File: src/rtl/synth_pkg.sv
// Shared definitions for the I2C arbiter: master status codes, FSM states
// and parameter defaults.
package synth_pkg;

    localparam int N_REQ_DEFAULT   = 4;
    localparam int TIMEOUT_DEFAULT = 4096;

    localparam logic [1:0] I2C_IDLE  = 2'b00;
    localparam logic [1:0] I2C_BUSY  = 2'b01;
    localparam logic [1:0] I2C_DONE  = 2'b10;
    localparam logic [1:0] I2C_ERROR = 2'b11;

    typedef enum logic [1:0] {
        S_IDLE,
        S_LAUNCH,
        S_WAIT,
        S_RESP
    } arb_state_e;

    // Index width that stays legal for a single requester.
    function automatic int ptr_width(input int n);
        return (n > 1) ? $clog2(n) : 1;
    endfunction

endpackage

File: src/rtl/rr_arbiter.sv
// Combinational round-robin pick: first set request at or after ptr,
// returned both one-hot and as a binary index.
module rr_arbiter
    import synth_pkg::*;
#(
    parameter int N_REQ = N_REQ_DEFAULT,
    parameter int PTR_W = ptr_width(N_REQ)
) (
    input  logic [N_REQ-1:0] req,
    input  logic [PTR_W-1:0] ptr,
    output logic [N_REQ-1:0] gnt,
    output logic [PTR_W-1:0] gnt_idx
);
    logic             found;
    logic [PTR_W-1:0] pos;

    always_comb begin
        gnt     = '0;
        gnt_idx = '0;
        found   = 1'b0;
        pos     = '0;
        for (int k = 0; k < N_REQ; k++) begin
            pos = PTR_W'((int'(ptr) + k) % N_REQ);
            if (!found && req[pos]) begin
                found    = 1'b1;
                gnt[pos] = 1'b1;
                gnt_idx  = pos;
            end
        end
    end

endmodule

File: src/rtl/i2c_arbiter.sv
// Shares one I2C master between N_REQ requesters, one transaction at a time.
// The winner's fields are latched at grant so the master sees stable inputs.
module i2c_arbiter
    import synth_pkg::*;
#(
    parameter int N_REQ   = N_REQ_DEFAULT,
    parameter int TIMEOUT = TIMEOUT_DEFAULT
) (
    input  logic               clk,
    input  logic               reset,
    input  logic [N_REQ-1:0]   req,
    input  logic [7*N_REQ-1:0] req_dev_addr,
    input  logic [N_REQ-1:0]   req_rw,
    input  logic [8*N_REQ-1:0] req_reg_addr,
    input  logic [8*N_REQ-1:0] req_wdata,
    output logic [N_REQ-1:0]   gnt,
    output logic [N_REQ-1:0]   done,
    output logic               err,
    output logic [7:0]         rdata,
    output logic [8:0]         i2c_dev_addr,
    output logic [7:0]         i2c_reg_addr,
    output logic [7:0]         i2c_wdata,
    input  logic [7:0]         i2c_rdata,
    input  logic               i2c_we,
    input  logic [1:0]         i2c_status
);
    localparam int PTR_W = ptr_width(N_REQ);
    localparam int CNT_W = $clog2(TIMEOUT);

    logic [6:0] dev_arr [N_REQ];
    logic [7:0] reg_arr [N_REQ];
    logic [7:0] wd_arr  [N_REQ];

    for (genvar gi = 0; gi < N_REQ; gi++) begin : g_unpack
        assign dev_arr[gi] = req_dev_addr[gi*7 +: 7];
        assign reg_arr[gi] = req_reg_addr[gi*8 +: 8];
        assign wd_arr[gi]  = req_wdata[gi*8 +: 8];
    end

    logic [N_REQ-1:0] pick_gnt;
    logic [PTR_W-1:0] pick_idx;

    arb_state_e       state_q, state_d;
    logic [N_REQ-1:0] gnt_q, gnt_d;
    logic [N_REQ-1:0] done_q, done_d;
    logic             go_q, go_d;
    logic             err_q, err_d;
    logic [7:0]       rdata_q, rdata_d;
    logic [PTR_W-1:0] ptr_q, ptr_d;
    logic [PTR_W-1:0] idx_q, idx_d;
    logic [CNT_W-1:0] cnt_q, cnt_d;
    logic [6:0]       dev_q, dev_d;
    logic             rw_q, rw_d;
    logic [7:0]       reg_q, reg_d;
    logic [7:0]       wd_q, wd_d;

    rr_arbiter #(
        .N_REQ (N_REQ),
        .PTR_W (PTR_W)
    ) u_rr (
        .req     (req),
        .ptr     (ptr_q),
        .gnt     (pick_gnt),
        .gnt_idx (pick_idx)
    );

    always_comb begin
        state_d = state_q;
        gnt_d   = gnt_q;
        done_d  = '0;
        go_d    = go_q;
        err_d   = err_q;
        rdata_d = rdata_q;
        ptr_d   = ptr_q;
        idx_d   = idx_q;
        cnt_d   = cnt_q;
        dev_d   = dev_q;
        rw_d    = rw_q;
        reg_d   = reg_q;
        wd_d    = wd_q;

        case (state_q)
            S_IDLE: begin
                if (|req) begin
                    state_d = S_LAUNCH;
                    gnt_d   = pick_gnt;
                    idx_d   = pick_idx;
                    go_d    = 1'b1;
                    err_d   = 1'b0;
                    cnt_d   = '0;
                    dev_d   = dev_arr[pick_idx];
                    rw_d    = req_rw[pick_idx];
                    reg_d   = reg_arr[pick_idx];
                    wd_d    = wd_arr[pick_idx];
                end
            end
            S_LAUNCH, S_WAIT: begin
                cnt_d = cnt_q + 1'b1;
                if (i2c_we) begin
                    rdata_d = i2c_rdata;
                end
                // A real completion status wins over a simultaneous timeout.
                if (state_q == S_WAIT &&
                    (i2c_status == I2C_DONE || i2c_status == I2C_ERROR)) begin
                    state_d = S_RESP;
                    done_d  = gnt_q;
                    err_d   = (i2c_status == I2C_ERROR);
                    go_d    = 1'b0;
                end else if (cnt_q == CNT_W'(TIMEOUT - 1)) begin
                    state_d = S_RESP;
                    done_d  = gnt_q;
                    err_d   = 1'b1;
                    go_d    = 1'b0;
                end else if (state_q == S_LAUNCH && i2c_status == I2C_BUSY) begin
                    state_d = S_WAIT;
                    go_d    = 1'b0;
                end
            end
            S_RESP: begin
                state_d = S_IDLE;
                gnt_d   = '0;
                err_d   = 1'b0;
                cnt_d   = '0;
                ptr_d   = (idx_q == PTR_W'(N_REQ - 1)) ? '0 : idx_q + 1'b1;
            end
            default: state_d = S_IDLE;
        endcase
    end

    always_ff @(posedge clk) begin
        if (!reset) begin
            state_q <= S_IDLE;
            gnt_q   <= '0;
            done_q  <= '0;
            go_q    <= 1'b0;
            err_q   <= 1'b0;
            rdata_q <= '0;
            ptr_q   <= '0;
            idx_q   <= '0;
            cnt_q   <= '0;
            dev_q   <= '0;
            rw_q    <= 1'b0;
            reg_q   <= '0;
            wd_q    <= '0;
        end else begin
            state_q <= state_d;
            gnt_q   <= gnt_d;
            done_q  <= done_d;
            go_q    <= go_d;
            err_q   <= err_d;
            rdata_q <= rdata_d;
            ptr_q   <= ptr_d;
            idx_q   <= idx_d;
            cnt_q   <= cnt_d;
            dev_q   <= dev_d;
            rw_q    <= rw_d;
            reg_q   <= reg_d;
            wd_q    <= wd_d;
        end
    end

    assign gnt          = gnt_q;
    assign done         = done_q;
    assign err          = err_q;
    assign rdata        = rdata_q;
    assign i2c_dev_addr = {go_q, dev_q, rw_q};
    assign i2c_reg_addr = reg_q;
    assign i2c_wdata    = wd_q;

endmodule

File: config.mk
export PLATFORM = ihp-sg13g2
export DESIGN_NAME = i2c_arbiter
export DESIGN_NICKNAME = d
export VERILOG_FILES = /design/src/rtl/synth_pkg.sv /design/src/rtl/rr_arbiter.sv /design/src/rtl/i2c_arbiter.sv
export SDC_FILE = /design/constraint.sdc
export NUM_CORES = 1
export LEC_CHECK = 0
export BUFFER_PORTS_ARGS = -buffer_cell sg13g2_buf_4
export CAP_MARGIN = 20
export CORE_UTILIZATION = 54
export DETAILED_ROUTE_END_ITERATION = 10
export PLACE_DENSITY = 0.87
export SYNTH_ARGS = -nofsm -noshare
export SYNTH_HDL_FRONTEND = slang
export SYNTH_HIERARCHICAL = 1
export SYNTH_SLANG_ARGS = --single-unit
File: constraint.sdc
create_clock -name clk -period 2.8 [get_ports clk]
set_input_delay 0.28 -clock clk [delete_from_list [all_inputs] [get_ports clk]]
set_output_delay 0.28 -clock clk [all_outputs]
set_load 0.05 [all_outputs]
==> reports/qor.yml, run 1 <==
firstDrtPassIters: 4
total_leakage_power_nw: 209
max_freq_mhz: 555
synth_most_common_cell: "nand2_1"
synth_seq_cells: 60
viasPerCell: 5.63
rows: 28
track_usage_pct: 10.6
critPathArrivalTime_ps: 2010
drt_iter0_drc: 269
fin_area_um2: 9240
clkTransAtPathRegs_ps: 30
crit_path_end_kind: "register"
holdPathStages: 3
synth_common_cells: "nand2_1 (74), dfrbpq_1 (60), a21oi_1 (57), mux4_1 (24), nor2_1 (19)"
grt_pass1_wl_um: 23600
maxCapViolCount: 0
slew_violations: 0
grt.busiest_layer: "Metal2"
drtAntennaViolNets: 0
synth.top_cell.area_share_pct: 47.1
core_um2: 11300
multi_input_area_um2: 2950
grt_pass1_vias: 3417
cts_tree: "done"
n_tap_cell: 0
power.density_nw_per_um2: 253
grtUsagemetal4_pct: 0
drv_fanout: 1
hpwl_um: 12700
slew_headroom_pct: 80.7
htree_levels: 4
netlist_instances: 345
fillers: 437
antenna_found_initial: 0
use_metal3_pct: 15.7
post-route-period-util_pct: 64.4
wirelength_um: 15200
tns_ps: 0
drc_errors: 0
worstRegToRegCells: 9
worstSetupPathType: "reg -> reg"
die_height_um: 143
antenna-diode-count: 0
hold_path_class: "in -> reg"
cts_resized: 0
fin_crit_ps: 1800
holdBufCountCts: 0
route.vias.total: 3294
routedWlPerCell_um: 26.0
numCtsBuffers: 17
rsz0062_at_grt: "no"
synth.area.top_cells: "dfrbpq_1 (47%), mux4_1 (15%), nand2_1 (8.6%)"
avgSynthCellArea_um2: 18.1
postCtsSetupBuffers: 0
globalplace.congestion: 0.620
clock_latency_ps: 330
yosysUniqueCellTypes: 34
dpl_cell_area_um2: 8830
die_area_um2: 20300
finClkSkew_ps: 3.53
ir_drop_mv: 3.29
synth_area_um2: 6240
start_util_pct: 55.1
violations: "fanout limit"
clock-sinks: 60
grt_max_degree: 17
gr-total-overflow: 0
start_kind: "register"
area_growth_pct: 48.0
metal2_usage_pct: 27.9
cp.required_ps: 3000
drive_above_1_share_pct: 31.1
num-nets-final: 696
root_buffer: "buf_4"
synth_seq_area_share_pct: 47.1
pin_count: 155
synth_top_area_cell: "dfrbpq_1"
worst_slew_pin_slew_ps: 483
ys.flop_type: "dfrbpq_1"
seq_area_um2: 2940
floorplan.die.width_um: 143
status: "finished with violations"
cts_buffer_depth: 2
cp_max_fo: 8
yosysWarnings: 4
hold_viol: 0
finalSetupViolCount: 0
io_buffers: 154
registers in the layout (all words and copies together), names as in the netlist:
name	cells
i2c_wdata	8
dev_q	7
go_q	1
i2c_reg_addr	8
state_q	2
cnt_q	12
ptr_q	2
done	4
rw_q	1
rdata	8
err	1
gnt	4
idx_q	2
per-layer routing:
layer   wire length, µm  up-vias
Metal4              496        3
Metal5               32        -
Metal3             6520       93
Metal2             8190     1496
Metal1                -     1702
cells by family after synthesis:
kind of cell	Yosys count	synth area share, %
flops	60	47.1
mux	26	15.2
xor+xnor	11	2.56
buf+inv	33	5.55
simple gates	139	18.3
compound gates	75	11.1
other cells	1	0.116
where the power goes:
group	internal (mW)	switching (mW)
Combinational	0.207	0.212
Sequential	1.23	0.0214
Clock	0.433	0.236
Total	1.87	0.470
through the flow:
step	cells	utilization, %	power (mW)	worst slack (ps)	hold WS [ps]
global route	585	81.6	2.42	851	108
CTS	585	81.6	2.35	1020	120
global placement	564	77.9	1.66	1070	280
detailed placement	564	77.9	1.67	1030	282
finish	585	81.6	2.34	997	127
floorplan	404	-	1.50	1470	276
worst max-delay path: stages (launching register included):
cell,delay (ps)
dfrbpq_1,230
buf_1,160
nor2b_2,160
a22oi_1,80
a22oi_1,250
buf_1,260
buf_1,250
mux4_1,180
nand2_1,40
a21oi_1,60
final cells by class:
type	count	share of cell area [%]
repair buffers	182	26.4
inverters	11	0.667
multi-input cells	251	31.9
tie cells	60	4.71
clock buffers	17	4.24
clock inverters	4	0.236
flip-flops and latches	60	31.8
path summary, 6_finish.rpt:
path,end,slack [ps],start
worst max-delay path,rw_q,1000,ptr_q[0]
worst min-delay path,rdata[0],130,i2c_rdata[0]
worst max register to register,rw_q,1000,ptr_q[0]
worst min register to register,done[1],290,gnt[1]
cell usage in the layout, fill, tap and decap left out:
cell type,count
mux4_1,24
nor2b_1,3
nand2b_1,1
mux2_1,2
nor2_1,19
and2_1,10
buf_4,155
or3_1,1
nor4_1,1
nand3_1,16
buf_8,16
o21ai_1,13
nand2b_2,1
a22oi_1,3
and4_1,1
nand4_1,4
a21oi_1,57
xor2_1,8
a221oi_1,1
buf_2,2
nand2_2,2
dfrbpq_1,60
inv_2,1
nor4_2,1
nand2_1,74
inv_1,14
tiehi,60
nor2_2,1
a21o_1,1
or2_1,1
xnor2_1,3
buf_1,26
nor2b_2,3
Note: power is estimated with default switching activity, not from simulation.
==> run 2: changes to the inputs <==
--- a/config.mk
+++ b/config.mk
@@ -7,9 +7,9 @@
 export LEC_CHECK = 0
 export BUFFER_PORTS_ARGS = -buffer_cell sg13g2_buf_4
 export CAP_MARGIN = 20
-export CORE_UTILIZATION = 54
+export CORE_UTILIZATION = 50
 export DETAILED_ROUTE_END_ITERATION = 10
-export PLACE_DENSITY = 0.87
+export PLACE_DENSITY = 0.81
 export SYNTH_ARGS = -nofsm -noshare
 export SYNTH_HDL_FRONTEND = slang
 export SYNTH_HIERARCHICAL = 1
==> constraint.sdc (replaced) <==
create_clock -name clk -period 1.9 [get_ports clk]
set_input_delay 0.19 -clock clk [delete_from_list [all_inputs] [get_ports clk]]
set_output_delay 0.19 -clock clk [all_outputs]
set_load 0.05 [all_outputs]
==> run 2 against run 1 <==
The run still ends with fanout limit unresolved. Largest power group unchanged. First-iteration DRC count decreased by 20%. Hold slack lost 81 ps. Die area increased by 6.0%. Via count fell by 5.0%. Clock power increased by 47%. Worst setup slack worse by 630 ps. Sequential cell count did not move. Utilization is 5.6 points lower. Clock-buffer cell count unchanged. Combinational power rose by 47%.
==> reports/qor.yml, run 2 (synthesized netlist as in run 1, its figures left out) <==
status: "finished with violations"  # unchanged
violations: "fanout limit"  # unchanged
cts_tree: "done"  # unchanged
cp.required_ps: 2100  # was 3000 ps
wirelength_um: 14800  # was 15200 µm
postCtsSetupBuffers: 0  # unchanged
cp_max_fo: 8  # unchanged
max_freq_mhz: 654  # was 555 MHz
crit_path_end_kind: "register"  # unchanged
fin_crit_ps: 1530  # was 1800 ps
root_buffer: "buf_4"  # unchanged
routedWlPerCell_um: 25.3  # was 26.0 µm
io_buffers: 154  # unchanged
fin_area_um2: 9280  # was 9240 µm²
antenna_found_initial: 0  # unchanged
clkTransAtPathRegs_ps: 30  # about the same
rr_endpoint: "dev_q[6]"  # was rw_q
worst_slew_pin_slew_ps: 324  # was 483 ps
post-route-period-util_pct: 80.5  # was 64.4%
viasPerCell: 5.34  # was 5.63
drive_above_1_share_pct: 31.6  # was 31.1%
layout_commonest_cell: "buf_4"  # unchanged
seq_area_um2: 2940  # unchanged
critPathArrivalTime_ps: 1730  # was 2010 ps
firstDrtPassIters: 4  # unchanged
wl_metal2_um: 8290  # was 8190 µm
core_um2: 12200  # was 11300 µm²
wl_metal3_um: 6380  # was 6520 µm
holdPathStages: 3  # unchanged
num-nets-final: 697  # was 696
finalPower_mw: 3.44  # was 2.34 mW
holdBufCountCts: 0  # unchanged
htree_levels: 4  # unchanged
drt_iter0_drc: 215  # was 269
worstSetupPathType: "reg -> reg"  # unchanged
hold_viol: 0  # unchanged
die_height_um: 147  # was 143 µm
largest-register: "cnt_q"  # unchanged
n_tap_cell: 0  # unchanged
r2r_slack_ps: 370  # was 1000 ps
final_cell_mix: "buf_4 (156), nand2_1 (74), dfrbpq_1 (60), tiehi (60), a21oi_1 (57)"  # was buf_4 (155), nand2_1 (74), dfrbpq_1 (60), tiehi (60), a21oi_1 (57)
tns_ps: 0  # unchanged
numCtsBuffers: 17  # unchanged
hold_path_class: "in -> reg"  # unchanged
clock_latency_ps: 330  # about the same
rsz0062_at_grt: "no"  # unchanged
ir_drop_mv: 19.7  # was 3.29 mV
drtAntennaViolNets: 0  # unchanged
power.density_nw_per_um2: 371  # was 253 nW/µm²
drv_fanout: 1  # unchanged
fin_hold_ws_ps: 46.1  # was 127 ps
track_usage_pct: 9.64  # was 10.6%
pin_count: 155  # unchanged
top_layer: "Metal4"  # was Metal5
r2r_start: "ptr_q[0]"  # unchanged
fillers: 526  # was 437
finalSetupViolCount: 0  # unchanged
grt_pass1_wl_um: 23100  # was 23600 µm
slew_violations: 0  # unchanged
dr_wl_metal4_um: 167  # was 496 µm
largest_reg_flops: 12  # unchanged
start_kind: "register"  # unchanged
hpwl_um: 12700  # about the same
rows: 29  # was 28
floorplan.die.width_um: 147  # was 143 µm
clock-sinks: 60  # unchanged
gr-total-overflow: 0  # unchanged
globalplace.congestion: 0.594  # was 0.620
finClkSkew_ps: 4.03  # was 3.53 ps
total_leakage_power_nw: 259  # was 209 nW
holdPathEnd: "rdata[6]"  # was rdata[0]
cts_resized: 0  # unchanged
antenna-diode-count: 0  # unchanged
multi_input_area_um2: 2950  # unchanged
route.vias.total: 3129  # was 3294
start_util_pct: 51.1  # was 55.1%
grt_pass1_vias: 3354  # was 3417
hp-start: "i2c_rdata[6]"  # was i2c_rdata[0]
slew_headroom_pct: 87.1  # was 80.7%
area_growth_pct: 48.6  # was 48.0%
grt_max_degree: 17  # unchanged
worstRegToRegCells: 9  # unchanged
finalCoreUtilization_pct: 76.0  # was 81.6%
dpl_cell_area_um2: 8860  # was 8830 µm²
die_area_um2: 21500  # was 20300 µm²
maxCapViolCount: 0  # unchanged
drc_errors: 0  # unchanged
cts_buffer_depth: 2  # unchanged
==> run 2: changes by cell type in the layout (fill, tap and decap cells not counted), sizes merged <==
cell	before	now
buf	199	200
==> run 2: power breakdown <==
group          total [mW]  internal [mW]  switching, mW
Sequential           1.84           1.81         0.0321
Combinational       0.615          0.308          0.307
Clock               0.985          0.638          0.346
Total                3.44           2.75          0.685
==> run 2: cell type report <==
type | count | area share, %
clock buffers | 17 | 4.23
clock inverters | 4 | 0.235
inverters | 11 | 0.665
multi-input cells | 251 | 31.8
flip-flops and latches | 60 | 31.7
tie cells | 60 | 4.69
repair buffers | 183 | 26.7
==> run 2: layer usage <==
metal,vias to the layer above,GRT usage (%)
Metal1,1706,-
Metal2,1382,25.3
Metal3,41,14.5
Metal4,0,0.0429
Metal5,-,0
==> run 2: per-stage QoR <==
| stage | setup WS [ps] | instances |
|---|---|---|
| after floorplan | 573 | 404 |
| after global placement | 431 | 565 |
| after detailed placement | 362 | 565 |
| after CTS | 389 | 586 |
| after global routing | 268 | 586 |
| final | 370 | 586 |
==> run 2: worst max-delay path by stage <==
stage | from | to | slack (ps) | depth (start not counted)
3_5_place_dp | req[2] | dev_q[6] | 360 | 8
3_3_place_gp | req[2] | dev_q[3] | 430 | 8
2_1_floorplan | ptr_q[1] | dev_q[0] | 570 | 9
5_1_grt | ptr_q[0] | dev_q[3] | 270 | 9
4_1_cts | ptr_q[1] | dev_q[6] | 390 | 9
6_report | ptr_q[0] | dev_q[6] | 370 | 9
==> run 2: worst max-delay path, stage by stage (launching register included) <==
cell	delay (ps)
dfrbpq_1	260
buf_1	150
nand2b_1	90
a22oi_1	120
a22oi_1	180
buf_8	140
buf_1	160
mux4_1	160
nand2_1	60
a21oi_1	70
==> run 3: changes to the inputs <==
--- a/config.mk
+++ b/config.mk
@@ -7,9 +7,9 @@
 export LEC_CHECK = 0
 export BUFFER_PORTS_ARGS = -buffer_cell sg13g2_buf_4
 export CAP_MARGIN = 20
-export CORE_UTILIZATION = 50
+export CORE_UTILIZATION = 45
 export DETAILED_ROUTE_END_ITERATION = 10
-export PLACE_DENSITY = 0.81
+export PLACE_DENSITY = 0.77
 export SYNTH_ARGS = -nofsm -noshare
 export SYNTH_HDL_FRONTEND = slang
 export SYNTH_HIERARCHICAL = 1
==> constraint.sdc (replaced) <==
create_clock -name clk -period 1.2 [get_ports clk]
set_input_delay 0.12 -clock clk [delete_from_list [all_inputs] [get_ports clk]]
set_output_delay 0.12 -clock clk [all_outputs]
set_load 0.05 [all_outputs]
==> run 3 against run 2 <==
The flow still finishes with violations (fanout limit). Critical endpoint is now rw_q. Largest power group unchanged. Hold slack worse by 11 ps. Register-to-register slack worse by 370 ps. Largest cell class is now non-clock buffers. Clock power grew 76%. Highest routed layer unchanged. Sequential cell count did not move. Die area rose by 8.4%.
==> reports/qor.yml, run 3 (synthesized netlist as in run 1, its figures left out) <==
numCtsBuffers: 17  # unchanged
final_cell_mix: "buf_4 (156), nand2_1 (67), tiehi (60)"  # was buf_4 (156), nand2_1 (74), dfrbpq_1 (60), tiehi (60), a21oi_1 (57)
hold_path_class: "in -> reg"  # unchanged
r2r_slack_ps: 0.5  # was 370 ps
floorplan.die.width_um: 153  # was 147 µm
start_kind: "register"  # unchanged
drc_errors: 0  # unchanged
routedWlPerCell_um: 24.4  # was 25.3 µm
largest-register: "cnt_q"  # unchanged
io_buffers: 154  # unchanged
drt_iter0_drc: 132  # was 215
start_util_pct: 47.0  # was 51.1%
hpwl_um: 12300  # was 12700 µm
max_freq_mhz: 834  # was 654 MHz
slew_violations: 0  # unchanged
rows: 30  # was 29
worst_slew_pin_slew_ps: 216  # was 324 ps
rr_endpoint: "rw_q"  # was dev_q[6]
wirelength_um: 15200  # was 14800 µm
num-nets-final: 724  # was 697
cts_buffer_depth: 2  # unchanged
drv_fanout: 1  # unchanged
crit_path_end_kind: "register"  # unchanged
antenna-diode-count: 0  # unchanged
r2r_start: "ptr_q[1]"  # was ptr_q[0]
final_cells: 624  # was 586
root_buffer: "buf_4"  # unchanged
route.vias.total: 3270  # was 3129
n_tap_cell: 0  # unchanged
cp_max_fo: 8  # unchanged
grt_pass1_wl_um: 23200  # was 23100 µm
total_leakage_power_nw: 298  # was 259 nW
clock-sinks: 60  # unchanged
track_usage_pct: 8.89  # was 9.64%
rsz0062_at_grt: "yes"  # was no
cp_num_buf_inv: 2  # was 3
cp_top_family: "multiplexers"  # was buffers and inverters
holdPathStages: 3  # unchanged
hold_viol: 0  # unchanged
firstDrtPassIters: 4  # unchanged
antenna_found_initial: 0  # unchanged
core_um2: 13300  # was 12200 µm²
area_growth_pct: 59.8  # was 48.6%
die_area_um2: 23300  # was 21500 µm²
drive_above_1_share_pct: 34.3  # was 31.6%
ir_drop_mv: 9.80  # was 19.7 mV
grt_pass1_vias: 3437  # was 3354
dpl_cell_area_um2: 9120  # was 8860 µm²
hp-start: "i2c_status[0]"  # was i2c_rdata[6]
layout_commonest_cell: "buf_4"  # unchanged
tns_ps: 0  # unchanged
path_cells: "mux2_1 -> nor2_1 -> a221oi_1 -> buf_8 -> buf_16 -> mux4_1 -> nand2_2 -> a21oi_2"  # was buf_1 -> nand2b_1 -> a22oi_1 -> a22oi_1 -> buf_8 -> buf_1 -> mux4_1 -> nand2_1 -> a21oi_1
power.density_nw_per_um2: 574  # was 371 nW/µm²
globalplace.congestion: 0.609  # was 0.594
holdPathEnd: "err"  # was rdata[6]
finalCoreUtilization_pct: 75.1  # was 76.0%
drtAntennaViolNets: 0  # unchanged
viasPerCell: 5.24  # was 5.34
fin_crit_ps: 1200  # was 1530 ps
cp.required_ps: 1410  # was 2100 ps
largest_reg_flops: 12  # unchanged
finalSetupViolCount: 0  # unchanged
cts_tree: "done"  # unchanged
slew_headroom_pct: 91.4  # was 87.1%
clock_latency_ps: 330  # about the same
pin_count: 155  # unchanged
worstSetupPathType: "reg -> reg"  # unchanged
clkTransAtPathRegs_ps: 30  # about the same
worstRegToRegCells: 8  # was 9
finalPower_mw: 5.73  # was 3.44 mW
htree_levels: 4  # unchanged
grt_max_degree: 17  # unchanged
critPathArrivalTime_ps: 1410  # was 1730 ps
crit_slowest_cell: "mux4_1"  # was dfrbpq_1
post-route-period-util_pct: 100  # was 80.5%
fin_area_um2: 9980  # was 9280 µm²
dp_cells: 577  # was 565
finClkSkew_ps: 4.44  # was 4.03 ps
gr-total-overflow: 0  # unchanged
slowest_delay_ps: 240  # was 260 ps
status: "finished with violations"  # unchanged
die_height_um: 153  # was 147 µm
maxCapViolCount: 0  # unchanged
violations: "fanout limit"  # unchanged
## run 3: cell count changes in the layout (fill, tap and decap cells not counted), moves of 2 or more
cell	delta
nand2_1	-7
dlygate4sd3_1	+10
dfrbpq_1	-2
buf_2	+2
buf_8	+7
a21oi_2	+6
dfrbpq_2	+2
nand2_2	+7
buf_16	+4
a21oi_1	-6
buf_1	+15
## run 3: tightest hold or removal path: cells and delay by family
kind                   cells  cell delay (ps)
buffers and inverters      1               60
AOI/OAI and AO/OA          2              150
## run 3: how the worst max path moves through the flow
stage / from / end / slack (ps) / depth (start not counted)
finish: ptr_q[1] / rw_q / 0.5 / 8
floorplan: ptr_q[1] / dev_q[0] / -30 / 9
CTS: ptr_q[1] / rw_q / -6 / 8
detailed placement: ptr_q[0] / i2c_wdata[4] / -40 / 9
global placement: ptr_q[0] / i2c_wdata[3] / -20 / 9
global route: state_q[1] / i2c_reg_addr[2] / -60 / 5
## run 3: timing repair
item,4_1_cts,5_1_grt
hold buffers,10,0
endpoints found under the setup margin,21,33
pin swaps,1,6
endpoints found under the hold margin,10,0
resized for setup,4,19
setup buffers,3,2
cloned,0,0
## run 3: where the power goes
group | internal, mW | switching [mW]
clock network | 1.12 | 0.616
registers | 2.86 | 0.0481
logic | 0.575 | 0.517
## run 3: stage by stage
stage,setup slack [ps],hold WS (ps)
finish,0.544,35.0
detailed placement,-40.7,279
CTS,-6.40,31.6
global route,-58.8,31.0
floorplan,-29.9,229
global placement,-19.6,277
## run 3: area by class of cell
type                    count  area [µm²]
fillers                   562        3300
flip-flops and latches     60        2940
multi-input cells         251        3010
clock inverters             4        21.8
tie cells                  60         435
clock buffers              28         472
inverters                  11        61.7
repair buffers            210        3030
## run 3: layer usage
layer	global-route usage (%)	vias up	wire (µm)
Metal5	0	-	0
Metal4	0	0	417
Metal3	13.4	92	6570
Metal2	23.3	1414	8250
Metal1	-	1764	-
